Note: the PDK is modified. The flow below ran on ASAP7 with modified .lib files, in which the cells' delays, pin capacitances and power were randomly rescaled. The results are therefore not those of the original ASAP7. The other PDK files (.lef, .gds, wire RC) are unchanged.

[src/rtl/rr5_pkg.sv]
// Shared definitions for the five-requester round-robin arbiter.
package rr5_pkg;

  localparam int         N_REQ   = 5;
  localparam logic [2:0] ID_NONE = 3'b111;

  typedef enum logic {
    S_IDLE,
    S_GRANT
  } state_e;

  // Modulo-5 increment of a requester index (0..4 wraps to 0).
  function automatic logic [2:0] rot_next(input logic [2:0] idx);
    return (idx >= 3'd4) ? 3'd0 : idx + 3'd1;
  endfunction

endpackage

[src/rtl/rr5_pick.sv]
// Rotating-priority picker: finds the first set request searching from
// ptr upward, wrapping modulo 5. Purely combinational.
module rr5_pick
  import rr5_pkg::*;
(
  input  logic [4:0] r,
  input  logic [2:0] ptr,
  output logic       valid,
  output logic [2:0] idx
);

  logic [2:0] cand;

  // Walk the five candidates in priority order and keep the first hit.
  always_comb begin
    valid = 1'b0;
    idx   = ID_NONE;
    cand  = ptr;
    for (int k = 0; k < N_REQ; k++) begin
      if (!valid && r[cand]) begin
        valid = 1'b1;
        idx   = cand;
      end
      cand = rot_next(cand);
    end
  end

endmodule

[src/rtl/rr_arbiter5.sv]
// Five-requester round-robin arbiter with per-bit request polarity,
// registered one-hot grant, release on DONE / withdrawal / hold timeout.
module rr_arbiter5
  import rr5_pkg::*;
#(
  parameter logic [4:0] INV_MASK = 5'b00111,
  parameter logic [7:0] MAX_HOLD = 8'd15
) (
  input  logic       C,
  input  logic       CLR,
  input  logic [4:0] REQ,
  input  logic       DONE,
  output logic [4:0] GNT,
  output logic [2:0] GNT_ID,
  output logic       BUSY,
  output logic       TIMEOUT
);

  state_e     state_q;
  logic [2:0] ptr_q;
  logic [7:0] cnt_q;
  logic [7:0] cnt_d;
  logic [4:0] gnt_q;
  logic [2:0] gnt_id_q;
  logic       busy_q;
  logic       timeout_q;

  logic [4:0] r;
  logic       pick_valid;
  logic [2:0] pick_idx;
  logic       owner_req;
  logic       hold_hit;
  logic       release_now;
  logic       timeout_only;

  // Normalise polarity so active-low clients read as active-high.
  assign r = REQ ^ INV_MASK;

  rr5_pick u_pick (
    .r     (r),
    .ptr   (ptr_q),
    .valid (pick_valid),
    .idx   (pick_idx)
  );

  // Release decision for the current grantee. gnt_q is one-hot while
  // granting, so masking r with it is the same as reading r[GNT_ID].
  always_comb begin
    owner_req    = |(r & gnt_q);
    hold_hit     = (MAX_HOLD != 8'd0) && (cnt_q == MAX_HOLD - 8'd1);
    release_now  = DONE || !owner_req || hold_hit;
    timeout_only = hold_hit && !DONE && owner_req;
    cnt_d        = (cnt_q == 8'hFF) ? cnt_q : cnt_q + 8'd1;
  end

  // FSM with pointer, hold counter and all outputs registered.
  always_ff @(posedge C or posedge CLR) begin
    if (CLR) begin
      state_q   <= S_IDLE;
      ptr_q     <= 3'd0;
      cnt_q     <= 8'd0;
      gnt_q     <= 5'd0;
      gnt_id_q  <= ID_NONE;
      busy_q    <= 1'b0;
      timeout_q <= 1'b0;
    end else begin
      case (state_q)
        S_IDLE: begin
          timeout_q <= 1'b0;
          if (pick_valid) begin
            gnt_q    <= 5'd1 << pick_idx;
            gnt_id_q <= pick_idx;
            busy_q   <= 1'b1;
            cnt_q    <= 8'd0;
            state_q  <= S_GRANT;
          end
        end
        S_GRANT: begin
          if (release_now) begin
            gnt_q     <= 5'd0;
            gnt_id_q  <= ID_NONE;
            busy_q    <= 1'b0;
            ptr_q     <= rot_next(gnt_id_q);
            timeout_q <= timeout_only;
            state_q   <= S_IDLE;
          end else begin
            cnt_q <= cnt_d;
          end
        end
        default: state_q <= S_IDLE;
      endcase
    end
  end

  assign GNT     = gnt_q;
  assign GNT_ID  = gnt_id_q;
  assign BUSY    = busy_q;
  assign TIMEOUT = timeout_q;

endmodule
[config.mk]
export PLATFORM = asap7
export DESIGN_NAME = rr_arbiter5
export DESIGN_NICKNAME = d
export VERILOG_FILES = /design/src/rtl/rr5_pkg.sv /design/src/rtl/rr5_pick.sv /design/src/rtl/rr_arbiter5.sv
export SDC_FILE = /design/constraint.sdc
export NUM_CORES = 1
export LEC_CHECK = 0
export BC_NLDM_LIB_FILES = /design/modified/asap7sc7p5t_AO_RVT_FF_nldm_211120.lib /design/modified/asap7sc7p5t_INVBUF_RVT_FF_nldm_220122.lib /design/modified/asap7sc7p5t_OA_RVT_FF_nldm_211120.lib /design/modified/asap7sc7p5t_SIMPLE_RVT_FF_nldm_211120.lib /design/modified/asap7sc7p5t_SEQ_RVT_FF_nldm_220123.lib
export BUFFER_PORTS_ARGS = -buffer_cell BUFx2_ASAP7_75t_R
export CORE_UTILIZATION = 45
export CORNER = BC
export CTS_CLUSTER_DIAMETER = 10
export DETAILED_ROUTE_END_ITERATION = 16
export GPL_ROUTABILITY_DRIVEN = 0
export HOLD_SLACK_MARGIN = 6.0
export PLACE_DENSITY = 0.74
export SKIP_LAST_GASP = 1
export SLEW_MARGIN = 40
export SYNTH_ARGS = -nofsm -noshare
export SYNTH_HDL_FRONTEND = slang
export SYNTH_SLANG_ARGS = --single-unit
[constraint.sdc]
# times in ps, capacitances in fF
create_clock -name C -period 370 [get_ports C]
set_clock_uncertainty 10 [all_clocks]
set_input_delay 55.5 -clock C [delete_from_list [all_inputs] [get_ports C]]
set_output_delay 55.5 -clock C [all_outputs]
set_load 5 [all_outputs]
[asap7_excerpts/config.mk]
# Some lines of asap7/config.mk
# A value set with ?= is a default, which the design's own settings replace.
export DONT_USE_CELLS          = *x1p*_ASAP7* *xp*_ASAP7*
export DONT_USE_CELLS          += SDF* ICG*
export IO_PLACER_H             ?= M4
export IO_PLACER_V             ?= M5
export PLACE_DENSITY ?= 0.60
export MIN_ROUTING_LAYER       ?= M2
export MIN_CLK_ROUTING_LAYER   ?= M4
export MAX_ROUTING_LAYER       ?= M7
[asap7_excerpts/tech.lef]
# Some lines of asap7/lef/asap7_tech_1x_201209.lef
LAYER M2
  TYPE ROUTING ;
  DIRECTION HORIZONTAL ;
  WIDTH 0.018 ;
  PITCH 0.045 0.036 ;
END M2
LAYER M3
  TYPE ROUTING ;
  DIRECTION VERTICAL ;
  PITCH 0.036 ;
  WIDTH 0.018 ;
END M3
LAYER M4
  TYPE ROUTING ;
  DIRECTION HORIZONTAL ;
  PITCH 0.048 ;
  WIDTH 0.024 ;
END M4
LAYER M5
  TYPE ROUTING ;
  DIRECTION VERTICAL ;
  PITCH 0.048 ;
  WIDTH 0.024 ;
END M5
LAYER M6
  TYPE ROUTING ;
  DIRECTION HORIZONTAL ;
  PITCH 0.064 ;
  WIDTH 0.032 ;
END M6
LAYER M7
  TYPE ROUTING ;
  DIRECTION VERTICAL ;
  PITCH 0.064 ;
  WIDTH 0.032 ;
  TYPE ROUTING ;
  DIRECTION VERTICAL ;
END M7
# Some lines of asap7/lef/asap7sc7p5t_28_R_1x_220121a.lef
SITE asap7sc7p5t
  CLASS CORE ;
  SIZE 0.054 BY 0.270 ;
END asap7sc7p5t
[asap7_excerpts/setRC.tcl]
# Some lines of asap7/setRC.tcl
# kohm/um and fF/um, for estimates until the routed wires are extracted.
set_layer_rc -layer M2 -resistance 4.62311E-02 -capacitance 1.84542E-01
set_layer_rc -layer M3 -resistance 3.63251E-02 -capacitance 1.53955E-01
set_layer_rc -layer M4 -resistance 2.03083E-02 -capacitance 1.89434E-01
set_layer_rc -layer M5 -resistance 1.93005E-02 -capacitance 1.71593E-01
set_layer_rc -layer M6 -resistance 1.18619E-02 -capacitance 1.76146E-01
set_layer_rc -layer M7 -resistance 1.25311E-02 -capacitance 1.47030E-01
set_wire_rc -signal -resistance 3.23151E-02 -capacitance 1.73323E-01
set_wire_rc -clock -resistance 5.13971E-02 -capacitance 1.44549E-01
[asap7_excerpts/modified/cells.lib]
/* modified .lib (not the original values) */
/* An excerpt, not the whole library; the values are the modified ones that the flow read. It holds,
   for a selection of cell families, the type with the most total area after synthesis of run 1. It
   also covers part of the worst setup path after synthesis of run 1. Delay tables are given for
   some arcs of that path, cut to the rows and columns near its slews and loads. Where several
   tables fit an arc's edges, the slowest sets its delay; tables that set no delay on this path are
   left out. Further tables are examples, with their first few index points only. All files have the
   units and conditions of the first. Other cells, attributes and tables are omitted. */
/* /design/modified/asap7sc7p5t_AO_RVT_FF_nldm_211120.lib (modified) */
library (asap7sc7p5t_AO_RVT_FF_nldm_211120) {
  delay_model : table_lookup;
  capacitive_load_unit (1,ff);
  leakage_power_unit : "1pW";
  time_unit : "1ps";
  voltage_unit : "1V";
  nom_voltage : 0.77;
  lu_table_template (delay_template_7x7_x1) {
    variable_1 : input_net_transition;
    variable_2 : total_output_net_capacitance;
  }
  power_lut_template (power_template_7x7_x1) {
    variable_1 : input_transition_time;
    variable_2 : total_output_net_capacitance;
  }
  cell (AO21x1_ASAP7_75t_R) {
    area : 0.08748;
    leakage_power () {
      value : 69.7128;
    }
    pin (Y) {
      direction : output;
      function : "(A1 * A2) + (B)";
      max_capacitance : 46.08;
      internal_power () {
        related_pin : "B";
        when : "(!A1 * !A2)";
        rise_power (power_template_7x7_x1) {
          index_1 ("5, 10, 20");
          index_2 ("0.72, 1.44, 2.88");
          values ( \
            "0.134528, 0.140857, 0.146345", \
            "0.128069, 0.133276, 0.138957", \
            "0.124286, 0.129007, 0.135006" \
          );
        }
      }
    }
    pin (A1) {
      direction : input;
      capacitance : 0.682009;
    }
    pin (A2) {
      direction : input;
      capacitance : 0.69759;
    }
    pin (B) {
      direction : input;
      capacitance : 0.697909;
    }
  }
  cell (AO221x1_ASAP7_75t_R) {
    area : 0.1458;
    pin (Y) {
      direction : output;
      function : "(A1 * A2) + (B1 * B2) + (C)";
      max_capacitance : 46.08;
      timing () {
        related_pin : "C";
        timing_sense : positive_unate;
        timing_type : combinational;
        when : "(A1 * !A2 * B1 * !B2)";
        cell_fall (delay_template_7x7_x1) {
          index_1 ("10, 20, 40, 80");
          index_2 ("1.44, 2.88");
          values ( \
            "20.7296, 24.3104", \
            "22.6244, 26.2109", \
            "25.8974, 29.5639", \
            "30.8732, 34.622" \
          );
        }
      }
    }
    pin (A1) {
      direction : input;
      capacitance : 0.576838;
    }
    pin (A2) {
      direction : input;
      capacitance : 0.539233;
    }
    pin (B1) {
      direction : input;
      capacitance : 0.627479;
    }
    pin (B2) {
      direction : input;
      capacitance : 0.591345;
    }
    pin (C) {
      direction : input;
      capacitance : 0.587853;
    }
  }
}
/* /design/modified/asap7sc7p5t_INVBUF_RVT_FF_nldm_220122.lib (modified) */
library (asap7sc7p5t_INVBUF_RVT_FF_nldm_211120) {
  lu_table_template (delay_template_7x7_x1) {
    variable_1 : input_net_transition;
    variable_2 : total_output_net_capacitance;
  }
  cell (BUFx2_ASAP7_75t_R) {
    area : 0.0729;
    leakage_power () {
      value : 69.5829;
    }
    pin (Y) {
      direction : output;
      function : "A";
      max_capacitance : 92.16;
      timing () {
        related_pin : "A";
        timing_sense : positive_unate;
        timing_type : combinational;
        cell_rise (delay_template_7x7_x1) {
          index_1 ("5, 10");
          index_2 ("1.44, 2.88");
          values ( \
            "8.34145, 9.84477", \
            "9.34375, 10.8432" \
          );
        }
      }
    }
    pin (A) {
      direction : input;
      capacitance : 0.577042;
    }
  }
  cell (INVx1_ASAP7_75t_R) {
    area : 0.04374;
    leakage_power () {
      value : 18.9174;
    }
    pin (Y) {
      direction : output;
      function : "!A";
      max_capacitance : 46.08;
      timing () {
        related_pin : "A";
        timing_sense : negative_unate;
        timing_type : combinational;
        cell_fall (delay_template_7x7_x1) {
          index_1 ("20, 40, 80");
          index_2 ("2.88, 5.76");
          values ( \
            "13.0666, 19.3368", \
            "17.0118, 24.7974", \
            "21.8591, 32.4205" \
          );
        }
      }
    }
    pin (A) {
      direction : input;
      capacitance : 0.881994;
    }
  }
}
/* /design/modified/asap7sc7p5t_OA_RVT_FF_nldm_211120.lib (modified) */
library (asap7sc7p5t_OA_RVT_FF_nldm_211120) {
  lu_table_template (delay_template_7x7_x1) {
    variable_1 : input_net_transition;
    variable_2 : total_output_net_capacitance;
  }
  cell (OA21x2_ASAP7_75t_R) {
    area : 0.10206;
    leakage_power () {
      value : 54.4608;
    }
    pin (Y) {
      direction : output;
      function : "(A1 * B) + (A2 * B)";
      max_capacitance : 92.16;
      timing () {
        related_pin : "A1";
        timing_sense : positive_unate;
        timing_type : combinational;
        cell_rise (delay_template_7x7_x1) {
          index_1 ("5, 10");
          index_2 ("1.44, 2.88");
          values ( \
            "10.8883, 12.65", \
            "11.9057, 13.6678" \
          );
        }
      }
    }
    pin (A1) {
      direction : input;
      capacitance : 0.636908;
    }
    pin (A2) {
      direction : input;
      capacitance : 0.667945;
    }
    pin (B) {
      direction : input;
      capacitance : 0.655411;
    }
  }
}
/* /design/modified/asap7sc7p5t_SIMPLE_RVT_FF_nldm_211120.lib (modified) */
library (asap7sc7p5t_SIMPLE_RVT_FF_nldm_250407) {
  lu_table_template (delay_template_7x7) {
    variable_1 : input_net_transition;
    variable_2 : total_output_net_capacitance;
  }
  power_lut_template (power_template_7x7) {
    variable_1 : input_transition_time;
    variable_2 : total_output_net_capacitance;
  }
  cell (AND3x1_ASAP7_75t_R) {
    area : 0.08748;
    cell_leakage_power : 30.3067;
    leakage_power () {
      value : 30.3067;
    }
    pin (Y) {
      direction : output;
      function : "(A * B * C)";
      max_capacitance : 46.08;
      internal_power () {
        related_pin : "C";
        rise_power (power_template_7x7) {
          index_1 ("5, 10");
          index_2 ("0.72, 1.44");
          values ( \
            "0.257109, 0.264091", \
            "0.249527, 0.256434" \
          );
        }
      }
    }
    pin (A) {
      direction : input;
      capacitance : 0.966917;
    }
    pin (B) {
      direction : input;
      capacitance : 0.906422;
    }
    pin (C) {
      direction : input;
      capacitance : 0.955217;
    }
  }
  cell (AND3x2_ASAP7_75t_R) {
    area : 0.10206;
    pin (Y) {
      direction : output;
      function : "(A * B * C)";
      max_capacitance : 92.16;
      timing () {
        related_pin : "B";
        timing_sense : positive_unate;
        timing_type : combinational;
        cell_rise (delay_template_7x7) {
          index_1 ("5, 10, 20");
          index_2 ("1.44, 2.88");
          values ( \
            "15.9827, 18.2674", \
            "16.7397, 19.0247", \
            "18.3005, 20.5851" \
          );
        }
      }
    }
    pin (A) {
      direction : input;
      capacitance : 0.968106;
    }
    pin (B) {
      direction : input;
      capacitance : 0.906256;
    }
    pin (C) {
      direction : input;
      capacitance : 0.955367;
    }
  }
  cell (NAND2x1_ASAP7_75t_R) {
    area : 0.08748;
    cell_leakage_power : 46.0044;
    leakage_power () {
      value : 46.0044;
    }
    pin (Y) {
      direction : output;
      function : "(!A) + (!B)";
      max_capacitance : 46.08;
      timing () {
        related_pin : "A";
        timing_sense : negative_unate;
        timing_type : combinational;
        cell_rise (delay_template_7x7) {
          index_1 ("5, 10");
          index_2 ("0.72, 1.44");
          values ( \
            "5.58356, 7.02518", \
            "6.76367, 8.2139" \
          );
        }
      }
    }
    pin (A) {
      direction : input;
      capacitance : 1.25162;
    }
    pin (B) {
      direction : input;
      capacitance : 1.25344;
    }
  }
  cell (NOR2x1_ASAP7_75t_R) {
    area : 0.08748;
    cell_leakage_power : 22.019;
    leakage_power () {
      value : 22.019;
    }
    pin (Y) {
      direction : output;
      function : "(!A * !B)";
      max_capacitance : 46.08;
      timing () {
        related_pin : "A";
        timing_sense : negative_unate;
        timing_type : combinational;
        cell_rise (delay_template_7x7) {
          index_1 ("5, 10");
          index_2 ("0.72, 1.44, 2.88");
          values ( \
            "4.59917, 5.87965, 8.38411", \
            "5.42528, 6.74663, 9.26362" \
          );
        }
      }
    }
    pin (A) {
      direction : input;
      capacitance : 1.60148;
    }
    pin (B) {
      direction : input;
      capacitance : 1.62316;
    }
  }
  cell (OR3x1_ASAP7_75t_R) {
    area : 0.08748;
    cell_leakage_power : 29.1227;
    leakage_power () {
      value : 29.1227;
    }
    pin (Y) {
      direction : output;
      function : "(A) + (B) + (C)";
      max_capacitance : 46.08;
    }
    pin (A) {
      direction : input;
      capacitance : 0.875951;
    }
    pin (B) {
      direction : input;
      capacitance : 0.821671;
    }
    pin (C) {
      direction : input;
      capacitance : 0.865999;
    }
  }
  cell (OR3x2_ASAP7_75t_R) {
    area : 0.10206;
    pin (Y) {
      direction : output;
      function : "(A) + (B) + (C)";
      max_capacitance : 92.16;
      timing () {
        related_pin : "A";
        timing_sense : positive_unate;
        timing_type : combinational;
        cell_fall (delay_template_7x7) {
          index_1 ("5, 10, 20");
          index_2 ("2.88, 5.76");
          values ( \
            "28.9929, 34.3352", \
            "30.3605, 35.7046", \
            "33.5747, 38.9102" \
          );
        }
      }
    }
    pin (A) {
      direction : input;
      capacitance : 0.877125;
    }
    pin (B) {
      direction : input;
      capacitance : 0.8216;
    }
    pin (C) {
      direction : input;
      capacitance : 0.862167;
    }
  }
  cell (TIEHIx1_ASAP7_75t_R) {
    area : 0.04374;
    cell_leakage_power : 0.484314;
    leakage_power () {
      value : 0.484314;
    }
    pin (H) {
      direction : output;
      function : "1";
    }
  }
  cell (XOR2x2_ASAP7_75t_R) {
    area : 0.16038;
    cell_leakage_power : 70.974;
    leakage_power () {
      value : 70.974;
    }
    pin (Y) {
      direction : output;
      function : "(A * !B) + (!A * B)";
      max_capacitance : 92.16;
      timing () {
        related_pin : "A";
        timing_sense : non_unate;
        timing_type : combinational;
        cell_rise (delay_template_7x7) {
          index_1 ("5, 10");
          index_2 ("1.44, 2.88");
          values ( \
            "23.7056, 26.3587", \
            "25.2114, 27.8687" \
          );
        }
      }
    }
    pin (A) {
      direction : input;
      capacitance : 1.2647;
    }
    pin (B) {
      direction : input;
      capacitance : 1.37381;
    }
  }
}
/* /design/modified/asap7sc7p5t_SEQ_RVT_FF_nldm_220123.lib (modified) */
library (asap7sc7p5t_SEQ_RVT_FF_nldm_220123) {
  lu_table_template (delay_template_7x7) {
    variable_1 : input_net_transition;
    variable_2 : total_output_net_capacitance;
  }
  power_lut_template (passive_power_template_7x1) {
    variable_1 : input_transition_time;
  }
  cell (DFFASRHQNx1_ASAP7_75t_R) {
    area : 0.37908;
    leakage_power () {
      value : 74.3617;
    }
    pin (QN) {
      direction : output;
      function : "IQN";
      max_capacitance : 46.08;
      timing () {
        related_pin : "CLK";
        timing_sense : non_unate;
        timing_type : rising_edge;
        cell_rise (delay_template_7x7) {
          index_1 ("5, 10");
          index_2 ("2.88, 5.76");
          values ( \
            "49.0837, 59.3424", \
            "50.7034, 60.96" \
          );
        }
      }
    }
    pin (CLK) {
      direction : input;
      capacitance : 0.538373;
      internal_power () {
        when : "(!D * !RESETN * !SETN * !QN)";
        rise_power (passive_power_template_7x1) {
          index_1 ("5, 10, 20");
          values ( \
            "0.270945, 0.267025, 0.263227" \
          );
        }
      }
    }
    pin (D) {
      direction : input;
      capacitance : 0.667069;
    }
    pin (RESETN) {
      direction : input;
      capacitance : 0.859113;
    }
    pin (SETN) {
      direction : input;
      capacitance : 1.24597;
    }
    ff (IQN,IQNN) {
      clear : "!SETN";
      clocked_on : "CLK";
      next_state : "!D";
      preset : "!RESETN";
    }
  }
}
Results with the modified .lib:
After elaboration in Yosys (flattened, before gate mapping)
Index checks and enable logic that the tools add are counted.
{"block": "totals", "regBits": 22, "out_inout_bits": 10}
{"block": "classes", "n_eq_ne": 6, "n_mux": 43, "bitwise_logic": 3, "n_addsub": 6, "shift": 1, "order_cmp": 10, "reduce_logical": 18}
{"op": "3-bit 2-to-1 mux", "n": 12}
{"op": "8-bit 2-to-1 mux", "n": 3}
{"op": "3-bit by 4-bit < comparator with 1-bit output (second input constant)", "n": 5}
{"op": "8-bit one-hot mux with 2 select lines", "n": 1}
{"op": "3-bit by 1-bit adder with 3-bit output (second input constant)", "n": 5}
{"op": "1-bit binary-select mux with 3-bit select", "n": 5}
{"op": "3-bit greater-or-equal comparator (second input constant)", "n": 5}
{"op": "1-bit 2-to-1 mux", "n": 15}
{"op": "5-bit 2-to-1 mux", "n": 2}
{"op": "5-bit one-hot mux with 2 select lines", "n": 1}
{"op": "8-bit by 1-bit adder with 8-bit output (second input constant)", "n": 1}
{"op": "8-bit by 4-bit == test with 1-bit output (second input constant)", "n": 1}
{"op": "8-bit == test (second input constant)", "n": 1}
{"op": "1-bit logical AND", "n": 6}
{"op": "1-bit zero test", "n": 6}
{"op": "2-bit inequality test (second input constant)", "n": 3}
{"op": "1-bit one-hot mux with 2 select lines", "n": 3}
{"op": "3-bit one-hot mux with 2 select lines", "n": 1}
{"op": "5-bit bitwise AND", "n": 1}
{"op": "5-bit OR reduction", "n": 1}
{"op": "1-bit by 3-bit << shifter with 5-bit output (first input constant)", "n": 1}
{"op": "2-bit AND reduction", "n": 2}
{"op": "3-bit NOT", "n": 1}
{"op": "3-bit AND reduction", "n": 1}
{"op": "other kinds (3)", "n": 4}

Depth between registers and ports, before layout
Gate-level depths: netlist of run 1.
{"block": "depth", "ltp_word": 19, "ltp_mapped": 10, "mapped_depth_nobuf": 8}

Hierarchy
Synthesis of run 1 repeated with hierarchy kept, for this count alone.
{"block": "unflattened", "cells_unflattened": 214, "hier_area_um2": 27.148}
{"mod": "rr_arbiter5", "seq_area_each_um2": 8.340, "cells_per_inst": 132, "n_inst": 1, "area_per_inst_um2": 18.298}
{"mod": "rr5_pick", "seq_area_each_um2": 0.000, "cells_per_inst": 82, "n_inst": 1, "area_per_inst_um2": 8.850}

Least setup slack after synthesis of run 1
Ideal clock, no wire load.
{"block": "synth_timing", "path_type": "reg-to-reg", "startpoint": "reg ptr_q[0]", "endpoint": "reg cnt_q[6]", "required_time_ps": 344.5, "setup_time_ps": 15.5, "path_stages_with_launch": 9, "path_buffers": 0, "synth_period_minus_slack_ps": 273.5, "path_slack_ps": 96.5, "t_arrival_ps": 248.0, "path_cell_list": "DFFASRHQNx1 INVx1 AND4x1 OR3x2 AO221x1 OR4x2 AOI21x1 OR3x1 AND3x2"}
{"block": "synth_via", "elab_chain_cells": 17}
{"item": "from (decl)", "line_no": "rr_arbiter5.sv:20", "text": "logic [2:0] ptr_q;"}
{"item": "from (signal assigned)", "line_no": "rr_arbiter5.sv:83", "text": "ptr_q <= rot_next(gnt_id_q);"}
{"item": "branches (longest 14 deep; another with 3-bit by 1-bit adder with 3-bit output)"}
{"item": "1-bit 2-to-1 mux *", "line_no": "rr5_pick.sv:20", "text": "if (!valid && r[cand]) begin"}
{"item": "2-bit inequality test (no line) *"}
{"item": "3-bit AND reduction (no line) *"}
{"item": "to (signal assigned)", "line_no": "rr_arbiter5.sv:87", "text": "cnt_q <= cnt_d;"}
{"item": "to (decl)", "line_no": "rr_arbiter5.sv:21", "text": "logic [7:0] cnt_q;"}
Every way passes the cells marked *. The select of a mux whose other input is x is not followed.
A chain may end at the register's enable or synchronous reset.

Worst setup path after layout of run 1
Ends and elaborated chain as after synthesis.

The excerpt's cells in the synthesized netlist of run 1
{"lib_cell": "DFFASRHQNx1", "n": 22, "total_area_um2": 8.340}
{"lib_cell": "AND3x1", "n": 18, "total_area_um2": 1.575}
{"lib_cell": "AO21x1", "n": 16, "total_area_um2": 1.400}
{"lib_cell": "INVx1", "n": 26, "total_area_um2": 1.137}
{"lib_cell": "NOR2x1", "n": 12, "total_area_um2": 1.050}
{"lib_cell": "OR3x1", "n": 12, "total_area_um2": 1.050}
{"lib_cell": "NAND2x1", "n": 10, "total_area_um2": 0.875}
{"lib_cell": "OA21x2", "n": 6, "total_area_um2": 0.612}
{"lib_cell": "BUFx2", "n": 6, "total_area_um2": 0.437}
{"lib_cell": "AO221x1", "n": 2, "total_area_um2": 0.292}
{"lib_cell": "XOR2x2", "n": 1, "total_area_um2": 0.160}
{"lib_cell": "AND3x2", "n": 1, "total_area_um2": 0.102}
{"lib_cell": "OR3x2", "n": 1, "total_area_um2": 0.102}
{"lib_cell": "TIEHIx1", "n": 1, "total_area_um2": 0.044}
{"lib_cell": "other types (25)", "n": 63, "total_area_um2": 7.757}
{"lib_cell": "all cells", "n": 197, "total_area_um2": 24.932}

Worst setup path after synthesis of run 1, arc by arc
Ideal clock, no wire load.
{"block": "synth_launch", "path_type": "reg-to-reg", "launch_clock_arrival_ps": 0.0}
{"lib_cell": "DFFASRHQNx1", "pins": "CLK->QN", "edges": "rise->rise", "in_slew_ps": 0.0, "fanout": 5, "load_cap_fF": 5.22, "cell_delay_ps": 55.8, "t_out_ps": 55.8}
{"lib_cell": "INVx1", "pins": "A->Y", "edges": "rise->fall", "in_slew_ps": 43.2, "fanout": 6, "load_cap_fF": 5.27, "cell_delay_ps": 24.0, "t_out_ps": 79.8}
{"lib_cell": "AND4x1", "pins": "A->Y", "edges": "fall->fall", "in_slew_ps": 31.0, "fanout": 2, "load_cap_fF": 1.75, "cell_delay_ps": 14.9, "t_out_ps": 94.7}
{"lib_cell": "OR3x2", "pins": "A->Y", "edges": "fall->fall", "in_slew_ps": 8.9, "fanout": 5, "load_cap_fF": 4.63, "cell_delay_ps": 33.3, "t_out_ps": 128.0}
{"lib_cell": "AO221x1", "pins": "C->Y", "edges": "fall->fall", "in_slew_ps": 20.6, "fanout": 2, "load_cap_fF": 1.75, "cell_delay_ps": 23.5, "t_out_ps": 151.6}
{"lib_cell": "OR4x2", "pins": "A->Y", "edges": "fall->fall", "in_slew_ps": 11.6, "fanout": 4, "load_cap_fF": 6.08, "cell_delay_ps": 43.4, "t_out_ps": 194.9}
{"lib_cell": "AOI21x1", "pins": "A2->Y", "edges": "fall->rise", "in_slew_ps": 27.2, "fanout": 6, "load_cap_fF": 4.54, "cell_delay_ps": 18.9, "t_out_ps": 213.9}
{"lib_cell": "OR3x1", "pins": "C->Y", "edges": "rise->rise", "in_slew_ps": 28.1, "fanout": 1, "load_cap_fF": 0.91, "cell_delay_ps": 18.7, "t_out_ps": 232.5}
{"lib_cell": "AND3x2", "pins": "B->Y", "edges": "rise->rise", "in_slew_ps": 9.7, "fanout": 1, "load_cap_fF": 0.67, "cell_delay_ps": 15.5, "t_out_ps": 248.0}
{"block": "synth_path_end", "t_arrival_ps": 248.0, "required_time_ps": 344.5, "path_slack_ps": 96.5}

Results with the modified .lib:
==> summary.md, run 1 <==
| Metric | Value |
|---|---|
| GRT overflow | `0` |
| Util after Layout | `52.9%` |
| Share of cells above drive strength 1 | `26.5%` |
| Tcrit/Tclk final | `82.9%` |
| Synth-to-layout area growth | `14.4%` |
| Die Span Y | `9.44 um` |
| Req. time, crit path | `370 ps` |
| Kind of critical path | `flip-flop to flip-flop` |
| Via Count | `2001` |
| Via density per instance | `6.95` |
| Mapped Cells | `197` |
| CP arrival | `306 ps` |
| Drt total wl | `497 um` |
| Clock network latency to the later pin of the worst-skew pair | `24 ps` |
| Fraction of registers with async set/reset | `100%` |
| Clock slew at reported path FFs | `20 ps` |
| Fin Setup TNS | `0 ps` |
| Least-Margin Pin Slew | `136 ps` |
| HPWL Detailed | `392 um` |
| Worst slack, placed | `70.3 ps` |
| Global-route wire length before repair | `804 um` |
| Htree depth | `1` |
| Clk buf depth | `2` |
| Initial core utilization | `46.2%` |
| Rel. slew slack | `57.5%` |
| Inserted Diodes | `0` |
| Design Area, Final | `28.5 sq um` |
| CTS tree | `done` |
| Synth cell types | `39` |
| Final setup violation count | `0` |
| Critical Path Sink Type | `flip-flop` |
| DRT iter0 DRCs | `60` |
| Avg Inst Size Synth | `0.127 sq um` |
| Placed inst area | `28.2 sq um` |
| WHS | `35.9 ps` |
| Final nets | `243` |
| Critical Path Start Type | `flip-flop` |
| Final Critical Period | `307 ps` |
| Sequential area share after synthesis | `33.5%` |
| CTS resizes | `0` |
| # DRC | `0` |
| Total setup buffers inserted after CTS | `0` |
| GRT Total Usage | `6.92%` |
| DR pass1 iterations | `4` |
| Hold crit path type | `flip-flop to flip-flop` |
| Fillcell total | `287` |
| Pwr Density | `20300 nW/um^2` |
| Max Fanout on Critical Path | `9` |
| CTS Sinks | `22` |
| Number of antenna-violating nets in the routed design | `0` |
| TritonCTS Buffers | `3` |
| Root Driver | `BUFx2` |
| Die X | `9.44 um` |
| Maximum clock rate | `3260 MHz` |
| Ys Warns | `1` |
| Status | `finished, final reports clean` |
| Vias in the first global route | `1723` |
| RSZ-0062 raised after global routing | `false` |
| Hold_buf cts | `0` |
| Peak VDD IR | `4120 uV` |
| Slew Limit Fails | `0` |
| P_leak | `8.11 nW` |
| Final setup margin | `63.4 ps` |
| Io pins | `18` |
| Post-synthesis cell area | `24.9 sq um` |
| Die ar. | `89.2 sq um` |
| MaxCap Viol Count | `0` |
| Largest net degree at the start of global routing | `23` |
| Synth Flop Type | `DFFASRHQNx1` |
| Port Buffers | `17` |
| Core footprint | `53.9 sq um` |
| Final Hold Violating Endpoints | `0` |
| FP Rows | `27` |
| Routed wire per std cell | `1.73 um` |
| Flops & latches, synth | `22` |
==> power breakdown <==
part           leakage [nW]  switching (mW)  total [mW]  internal [mW]
clock network         0.174          0.0296      0.0481         0.0185
registers             0.921          0.0378       0.121         0.0829
logic                  7.01           0.257       0.411          0.154
==> cells in the mapped netlist, types with 5 or more instances <==
master	instances	area, sq um
INVx1	26	1.14
DFFASRHQNx1	22	8.34
AND3x1	18	1.57
AO21x1	16	1.40
NOR2x1	12	1.05
OR3x1	12	1.05
NAND2x1	10	0.875
AOI21x1	8	0.933
AND2x2	7	0.612
AO32x1	7	0.816
BUFx2	6	0.437
OA21x2	6	0.612
AND4x1	5	0.510
==> metrics by stage <==
step / cells / total power, mW
2_1_floorplan: 218 / 0.485
3_3_place_gp: 284 / 0.529
3_5_place_dp: 284 / 0.530
4_1_cts: 288 / 0.577
5_1_grt: 288 / 0.598
6_report: 288 / 0.580
==> placed cells by master (no fill, tap or decap), types with 2 or more instances in the layout <==
master	n
AND2x4	3
OR3x1	12
OR4x2	2
OR2x2	4
OA211x2	4
OA21x2	6
BUFx3	3
AO221x1	2
NAND2x1	10
INVx1	26
AO21x1	16
OAI21x1	4
TIEHIx1	22
AOI21x1	8
AO32x1	7
NOR2x1	12
BUFx2	20
AO31x2	2
AND4x1	5
AND2x2	7
AOI22x1	2
AND3x1	18
DFFASRHQNx1	22
==> sequential cells by signal, summed over array words and instances, names as in the netlist <==
signal   count
BUSY         1
GNT          5
GNT_ID       3
TIMEOUT      1
cnt_q        8
ptr_q        3
state_q      1
==> worst paths after layout <==
path	startpoint	to	slack, ps	cells after the start
hold / removal	cnt_q[7]	cnt_q[7]	36	1
min in group asynchronous	CLR	GNT[1]	47	2
setup / recovery	ptr_q[0]	cnt_q[6]	63	8
setup reg to reg	ptr_q[0]	cnt_q[6]	63	8
max in group asynchronous	CLR	GNT_ID[2]	251	2
hold reg to reg	cnt_q[7]	cnt_q[7]	36	1
==> cell type report <==
class / count / area [sq um] / area share, %
inverter: 27 / 1.20 / 4.19
sequential: 22 / 8.34 / 29.2
clock buffer: 4 / 0.335 / 1.18
multi-input combinational: 139 / 14.6 / 51.3
tap: 54 / 1.57 / 5.52
tie: 22 / 0.962 / 3.37
timing repair buffer: 20 / 1.50 / 5.26
==> kinds of logic after synthesis <==
kind of cell	after synthesis	synth area share, %
other cells	1	0.175
simple gates	79	29.8
xor+xnor	1	0.643
compound gates	59	28.2
flops	22	33.5
buf+inv	35	7.72
==> worst max-delay path, cell delays in order, from the launching register on <==
cell and delay (ps):
DFFASRHQNx1 72, INVx1 30, AND4x1 16, OR3x2 35, AO221x1 24, OR4x2 45
AOI21x1 21, OR3x1 21, AND3x2 16
==> routing by layer <==
layer  up-vias  global-route usage [%]  wire length (um)
M7           -                       0                 0
M6           0                       0                 0
M5           0                    1.84                15
M4          21                    1.53                46
M3         128                    14.0               250
M2        1097                    16.2               184
M1         755                       -                 -
Note: power is estimated with default switching activity, not from simulation.
==> inputs of run 2 (changes only) <==
- PLACE_DENSITY: 0.74 -> 0.76
- clock period: 370 -> 270 ps (I/O delays scaled with it)
Results with the modified .lib:
==> run 2 against run 1 <==
  * Die area did not move
  * Combinational power up 52%
  * Non-clock buffer count increased by 11
  * Critical path type unchanged
  * Largest cell class unchanged
  * Highest routed layer unchanged
==> summary.md, run 2 (same netlist as run 1, synthesis figures left out) <==
| Metric | Value |
|---|---|
| Status | `finished, final reports clean` |
| Final setup margin | `6.74 ps (-56.7 ps)` |
| Clock slew at reported path FFs | `21 ps (about the same)` |
| Vias in the first global route | `1792 (+4.0%)` |
| GRT Total Usage | `6.79% (-0.13 points)` |
| Tcrit/Tclk final | `97.5% (+15 points)` |
| Global-route wire length before repair | `794 um (-1.2%)` |
| Inserted Diodes | `0 (unchanged)` |
| Max Fanout on Critical Path | `7 (-2)` |
| WHS Path Cells | `3 (+2)` |
| Reg2reg path depth | `11 (+3)` |
| CTS tree | `done` |
| M3 usage | `13.6% (-0.39 points)` |
| RSZ-0062 raised after global routing | `false` |
| Drt total wl | `486 um (-2.2%)` |
| Via density per instance | `6.72 (-3.2%)` |
| Synth-to-layout area growth | `18.6%` |
| Reg with most FFs | `cnt_q` |
| Fin Setup TNS | `0 ps (unchanged)` |
| M2 GRT Util | `15.9% (-0.24 points)` |
| Critical Path Start Type | `flip-flop` |
| Req. time, crit path | `272 ps (-98 ps)` |
| Root Driver | `BUFx2` |
| Peak VDD IR | `6810 uV (+65%)` |
| CTS Sinks | `22 (unchanged)` |
| MaxCap Viol Count | `0 (unchanged)` |
| Via Count | `2010 (+0.45%)` |
| Max FFs per register | `8 (unchanged)` |
| DRT iter0 DRCs | `29 (-52%)` |
| Final Critical Period | `263 ps (-43.3 ps)` |
| DR pass1 iterations | `4 (unchanged)` |
| Kind of critical path | `flip-flop to flip-flop` |
| P_leak | `9.11 nW (+12%)` |
| Worst slack, placed | `4.77 ps (-65.5 ps)` |
| HPWL Detailed | `385 um (-1.7%)` |
| CTS resizes | `0 (unchanged)` |
| Core footprint | `53.9 sq um (unchanged)` |
| Die X | `9.44 um (unchanged)` |
| Htree depth | `1 (unchanged)` |
| Util after Layout | `54.8% (+1.9 points)` |
| Hold crit path type | `input pin to flip-flop` |
| Share of cells above drive strength 1 | `29.8% (+3.3 points)` |
| Die Span Y | `9.44 um (unchanged)` |
| Placed cell count | `293 (+3.2%)` |
| Largest net degree at the start of global routing | `23 (unchanged)` |
| Clock network latency to the later pin of the worst-skew pair | `24 ps (about the same)` |
| Die ar. | `89.2 sq um (unchanged)` |
| Port Buffers | `17 (unchanged)` |
| Routed wire per std cell | `1.63 um (-5.8%)` |
| CP arrival | `265 ps (-41 ps)` |
| Most frequent cells in the layout | `INVx1 (26), DFFASRHQNx1 (22), TIEHIx1 (22)` |
| Rel. slew slack | `57.5% (about the same)` |
| Final setup violation count | `0 (unchanged)` |
| Io pins | `18 (unchanged)` |
| Initial core utilization | `46.2% (unchanged)` |
| Number of antenna-violating nets in the routed design | `0 (unchanged)` |
| Pwr Density | `27900 nW/um^2 (+38%)` |
| Clk buf depth | `2 (unchanged)` |
| Total setup buffers inserted after CTS | `0 (unchanged)` |
| Layout Cells excl Fill | `299 (+3.8%)` |
| Hold_buf cts | `0 (unchanged)` |
| Final Hold Violating Endpoints | `0 (unchanged)` |
| TritonCTS Buffers | `3 (unchanged)` |
| GRT overflow | `0 (unchanged)` |
| Final nets | `254 (+4.5%)` |
| # DRC | `0 (unchanged)` |
| Slew Limit Fails | `0 (unchanged)` |
| Maximum clock rate | `3800 MHz (+16%)` |
| M4 usage | `1.99% (+0.46 points)` |
| Most common cell after layout, fill and taps aside | `INVx1` |
| Most used routing layer | `M2` |
| Least-Margin Pin Slew | `136 ps (-0.0358 ps)` |
| Critical Path Sink Type | `flip-flop` |
| FP Rows | `27 (unchanged)` |
run 2: through the flow:
stage / hold slack (ps) / instance area, sq um / power, mW
final: 21.8 / 29.6 / 0.826
after global placement: 27.4 / 29.1 / 0.761
after floorplan: 33.2 / 25.9 / 0.664
after detailed placement: 28.5 / 29.1 / 0.761
after CTS: 21.0 / 29.4 / 0.821
after global routing: 21.5 / 29.6 / 0.854
run 2: routing by layer:
layer | part of all wire [%] | wire [um] | vias to the layer above
M6 | 0 | 0 | 0
M3 | 51 | 247 | 135
M2 | 36 | 177 | 1086
M4 | 11 | 54 | 12
M5 | 1.6 | 8 | 0
M7 | 0 | 0 | -
M1 | - | - | 777
run 2: worst paths after layout:
check | startpoint | end | slack, ps
min in group asynchronous | CLR | GNT[3] | 32
max in group asynchronous | CLR | GNT_ID[1] | 166
worst max-delay path | ptr_q[2] | GNT[0] | 7
worst min-delay path | DONE | TIMEOUT | 22
worst max register to register | ptr_q[2] | GNT[0] | 7
worst min register to register | ptr_q[2] | ptr_q[2] | 28
run 2: layout make-up:
cell class                      count  area (sq um)
Fill cell                         303          24.4
Multi-Input combinational cell    139          14.6
Sequential cell                    22          8.34
Timing Repair Buffer               31          2.58
Tap cell                           54          1.57
Inverter                           27          1.20
Tie cell                           22         0.962
Clock buffer                        3         0.219
Clock inverter                      1        0.0729
run 2: power by group:
group	internal [mW]	switching [mW]	total, mW
Sequential	0.114	0.0291	0.143
Combinational	0.245	0.380	0.625
Clock	0.0177	0.0413	0.0591
run 2: worst max-delay path, cell delays in order (launching register included):
cell and delay, ps:
DFFASRHQNx1 51, BUFx3 16, AND2x4 12, OA211x2 18
OR3x2 28, BUFx3 11, AOI221x1 8, BUFx3 13
AND4x1 23, OR4x2 21, AND3x1 20, AO32x1 17
==> inputs of run 3 (changes only) <==
- CORE_MARGIN: not set -> 2.5
- CTS_CLUSTER_DIAMETER: 10 -> not set
- PLACE_DENSITY: 0.76 -> 0.72
Results with the modified .lib:
==> run 3 against run 2 <==
  * Highest routed layer unchanged
  * Critical endpoint is now cnt_q[3]
  * Cell area fell by 0.74%
  * Global-route usage fell by 2.5 points
  * Maximum frequency fell by 0.27%
  * Total power fell by 0.94%
  * Combinational power barely moved
  * Routed wire length rose by 6.6%
  * First-iteration DRC count rose by 76%
  * Flip-flop and latch count did not move
==> summary.md, run 3 (same netlist as run 1, synthesis figures left out) <==
| Metric | Value |
|---|---|
| Status | `finished, final reports clean` |
| Die X | `12.4 um (+32%)` |
| Synth-to-layout area growth | `17.7%` |
| CTS resizes | `0 (unchanged)` |
| Routed wire per std cell | `1.76 um (+8.0%)` |
| Die ar. | `155 sq um (+74%)` |
| Htree depth | `1 (unchanged)` |
| Global-route wire length before repair | `877 um (+10%)` |
| Maximum clock rate | `3790 MHz (-0.27%)` |
| Port Buffers | `17 (unchanged)` |
| Reg with most FFs | `cnt_q` |
| Multi-input logic area | `14.6 sq um (unchanged)` |
| Vias in the first global route | `1841 (+2.7%)` |
| HPWL Detailed | `422 um (+9.5%)` |
| Final nets | `253 (-0.39%)` |
| Pwr Total | `0.819 mW (-0.94%)` |
| Inserted Diodes | `0 (unchanged)` |
| RSZ-0062 raised after global routing | `false` |
| FF/Latch Area | `8.34 sq um (unchanged)` |
| P_leak | `8.87 nW (-2.6%)` |
| Clock slew at reported path FFs | `19 ps (about the same)` |
| Hold crit path type | `input pin to async pin` |
| CTS tree | `done` |
| Total setup buffers inserted after CTS | `0 (unchanged)` |
| GRT overflow | `0 (unchanged)` |
| Io pins | `18 (unchanged)` |
| Final Hold Violating Endpoints | `0 (unchanged)` |
| TritonCTS Buffers | `3 (unchanged)` |
| Critical Path Sink Type | `flip-flop` |
| GRT Total Usage | `4.28% (-2.5 points)` |
| FP Rows | `26 (-3.7%)` |
| CP arrival | `263 ps (-2 ps)` |
| Share of cells above drive strength 1 | `29.2% (-0.58 points)` |
| Root Driver | `BUFx2` |
| DRT iter0 DRCs | `51 (+76%)` |
| Initial core utilization | `48.0% (+1.8 points)` |
| Fin Setup TNS | `0 ps (unchanged)` |
| Largest net degree at the start of global routing | `23 (unchanged)` |
| Req. time, crit path | `269 ps (-2 ps)` |
| Die Span Y | `12.4 um (+32%)` |
| Pwr Density | `27900 nW/um^2 (-0.20%)` |
| Most common cell after layout, fill and taps aside | `INVx1` |
| Tcrit/Tclk final | `97.8% (+0.26 points)` |
| DR pass1 iterations | `3 (-1)` |
| Via density per instance | `6.65 (-1.1%)` |
| Clock network latency to the later pin of the worst-skew pair | `23 ps (about the same)` |
| Peak VDD IR | `6040 uV (-11%)` |
| Max Fanout on Critical Path | `8 (+1)` |
| Final Critical Period | `264 ps (+0.707 ps)` |
| Rel. slew slack | `85.3% (+28 points)` |
| Clk buf depth | `2 (unchanged)` |
| Kind of critical path | `flip-flop to flip-flop` |
| Core footprint | `51.9 sq um (-3.7%)` |
| Fillcell total | `304 (+0.33%)` |
| Final setup violation count | `0 (unchanged)` |
| Critical Path Start Type | `flip-flop` |
| Slew Limit Fails | `0 (unchanged)` |
| # DRC | `0 (unchanged)` |
| Most frequent cells in the layout | `INVx1 (26), DFFASRHQNx1 (22), TIEHIx1 (22)` |
| Via Count | `1962 (-2.4%)` |
| Number of antenna-violating nets in the routed design | `0 (unchanged)` |
| MaxCap Viol Count | `0 (unchanged)` |
| Drt total wl | `518 um (+6.6%)` |
| CTS Sinks | `22 (unchanged)` |
| Max FFs per register | `8 (unchanged)` |
| Hold_buf cts | `0 (unchanged)` |
| Least-Margin Pin Slew | `47.1 ps (-88.8 ps)` |
## run 3: metrics by stage
stage               utilization [%]  cell area (sq um)  std cells  setup slack, ps  hold slack (ps)
global route                   56.5               29.3        295            0.755             11.3
detailed placement             56.1               29.1        292             9.04             28.3
floorplan                         -               25.9        218            -3.52             33.2
CTS                            56.5               29.3        295             7.18             12.3
global placement               56.1               29.1        292             10.6             27.4
finish                         56.5               29.3        295             6.03             10.1
## run 3: critical path, cell delays in order, from the launching register on
cell and delay, ps:
DFFASRHQNx1 50, BUFx3 15, INVx2 11, OR3x1 31, AND4x1 17, AO21x1 19
OR4x2 47, AO21x2 25, NAND2x1 9, AND3x1 14
## run 3: where the power goes
part | internal (mW) | leakage, nW | total [mW] | switching (mW)
clock | 0.0162 | 0.104 | 0.0524 | 0.0362
combinational | 0.242 | 7.85 | 0.622 | 0.380
sequential | 0.114 | 0.921 | 0.144 | 0.0306
total | 0.372 | 8.87 | 0.819 | 0.446
## run 3: worst paths after layout
kind | from | to | slack (ps) | depth (start not counted)
worst max-delay path | ptr_q[2] | cnt_q[3] | 6 | 9
worst min-delay path | CLR | BUSY | 10 | 3
worst max register to register | ptr_q[2] | cnt_q[3] | 6 | 9
worst min register to register | ptr_q[2] | ptr_q[2] | 28 | 1
max in group asynchronous | CLR | GNT_ID[1] | 212 | 3
min in group C | DONE | TIMEOUT | 22 | 3
## run 3: metal layers
metal | vias up | track usage [%] | wire (um)
M1 | 774 | - | -
M2 | 1060 | 9.73 | 199
M4 | 11 | 1.60 | 53
M6 | 0 | 0 | 0
M3 | 117 | 8.49 | 254
M7 | - | 0 | 0
M5 | 0 | 0.829 | 11
## run 3: final cells by class
cell class | count | area share (%)
tie | 22 | 3.28
tap | 52 | 5.17
sequential | 22 | 28.4
clock buffer | 3 | 0.745
inverter | 27 | 4.07
timing repair buffer | 30 | 8.49
multi-input combinational | 139 | 49.8
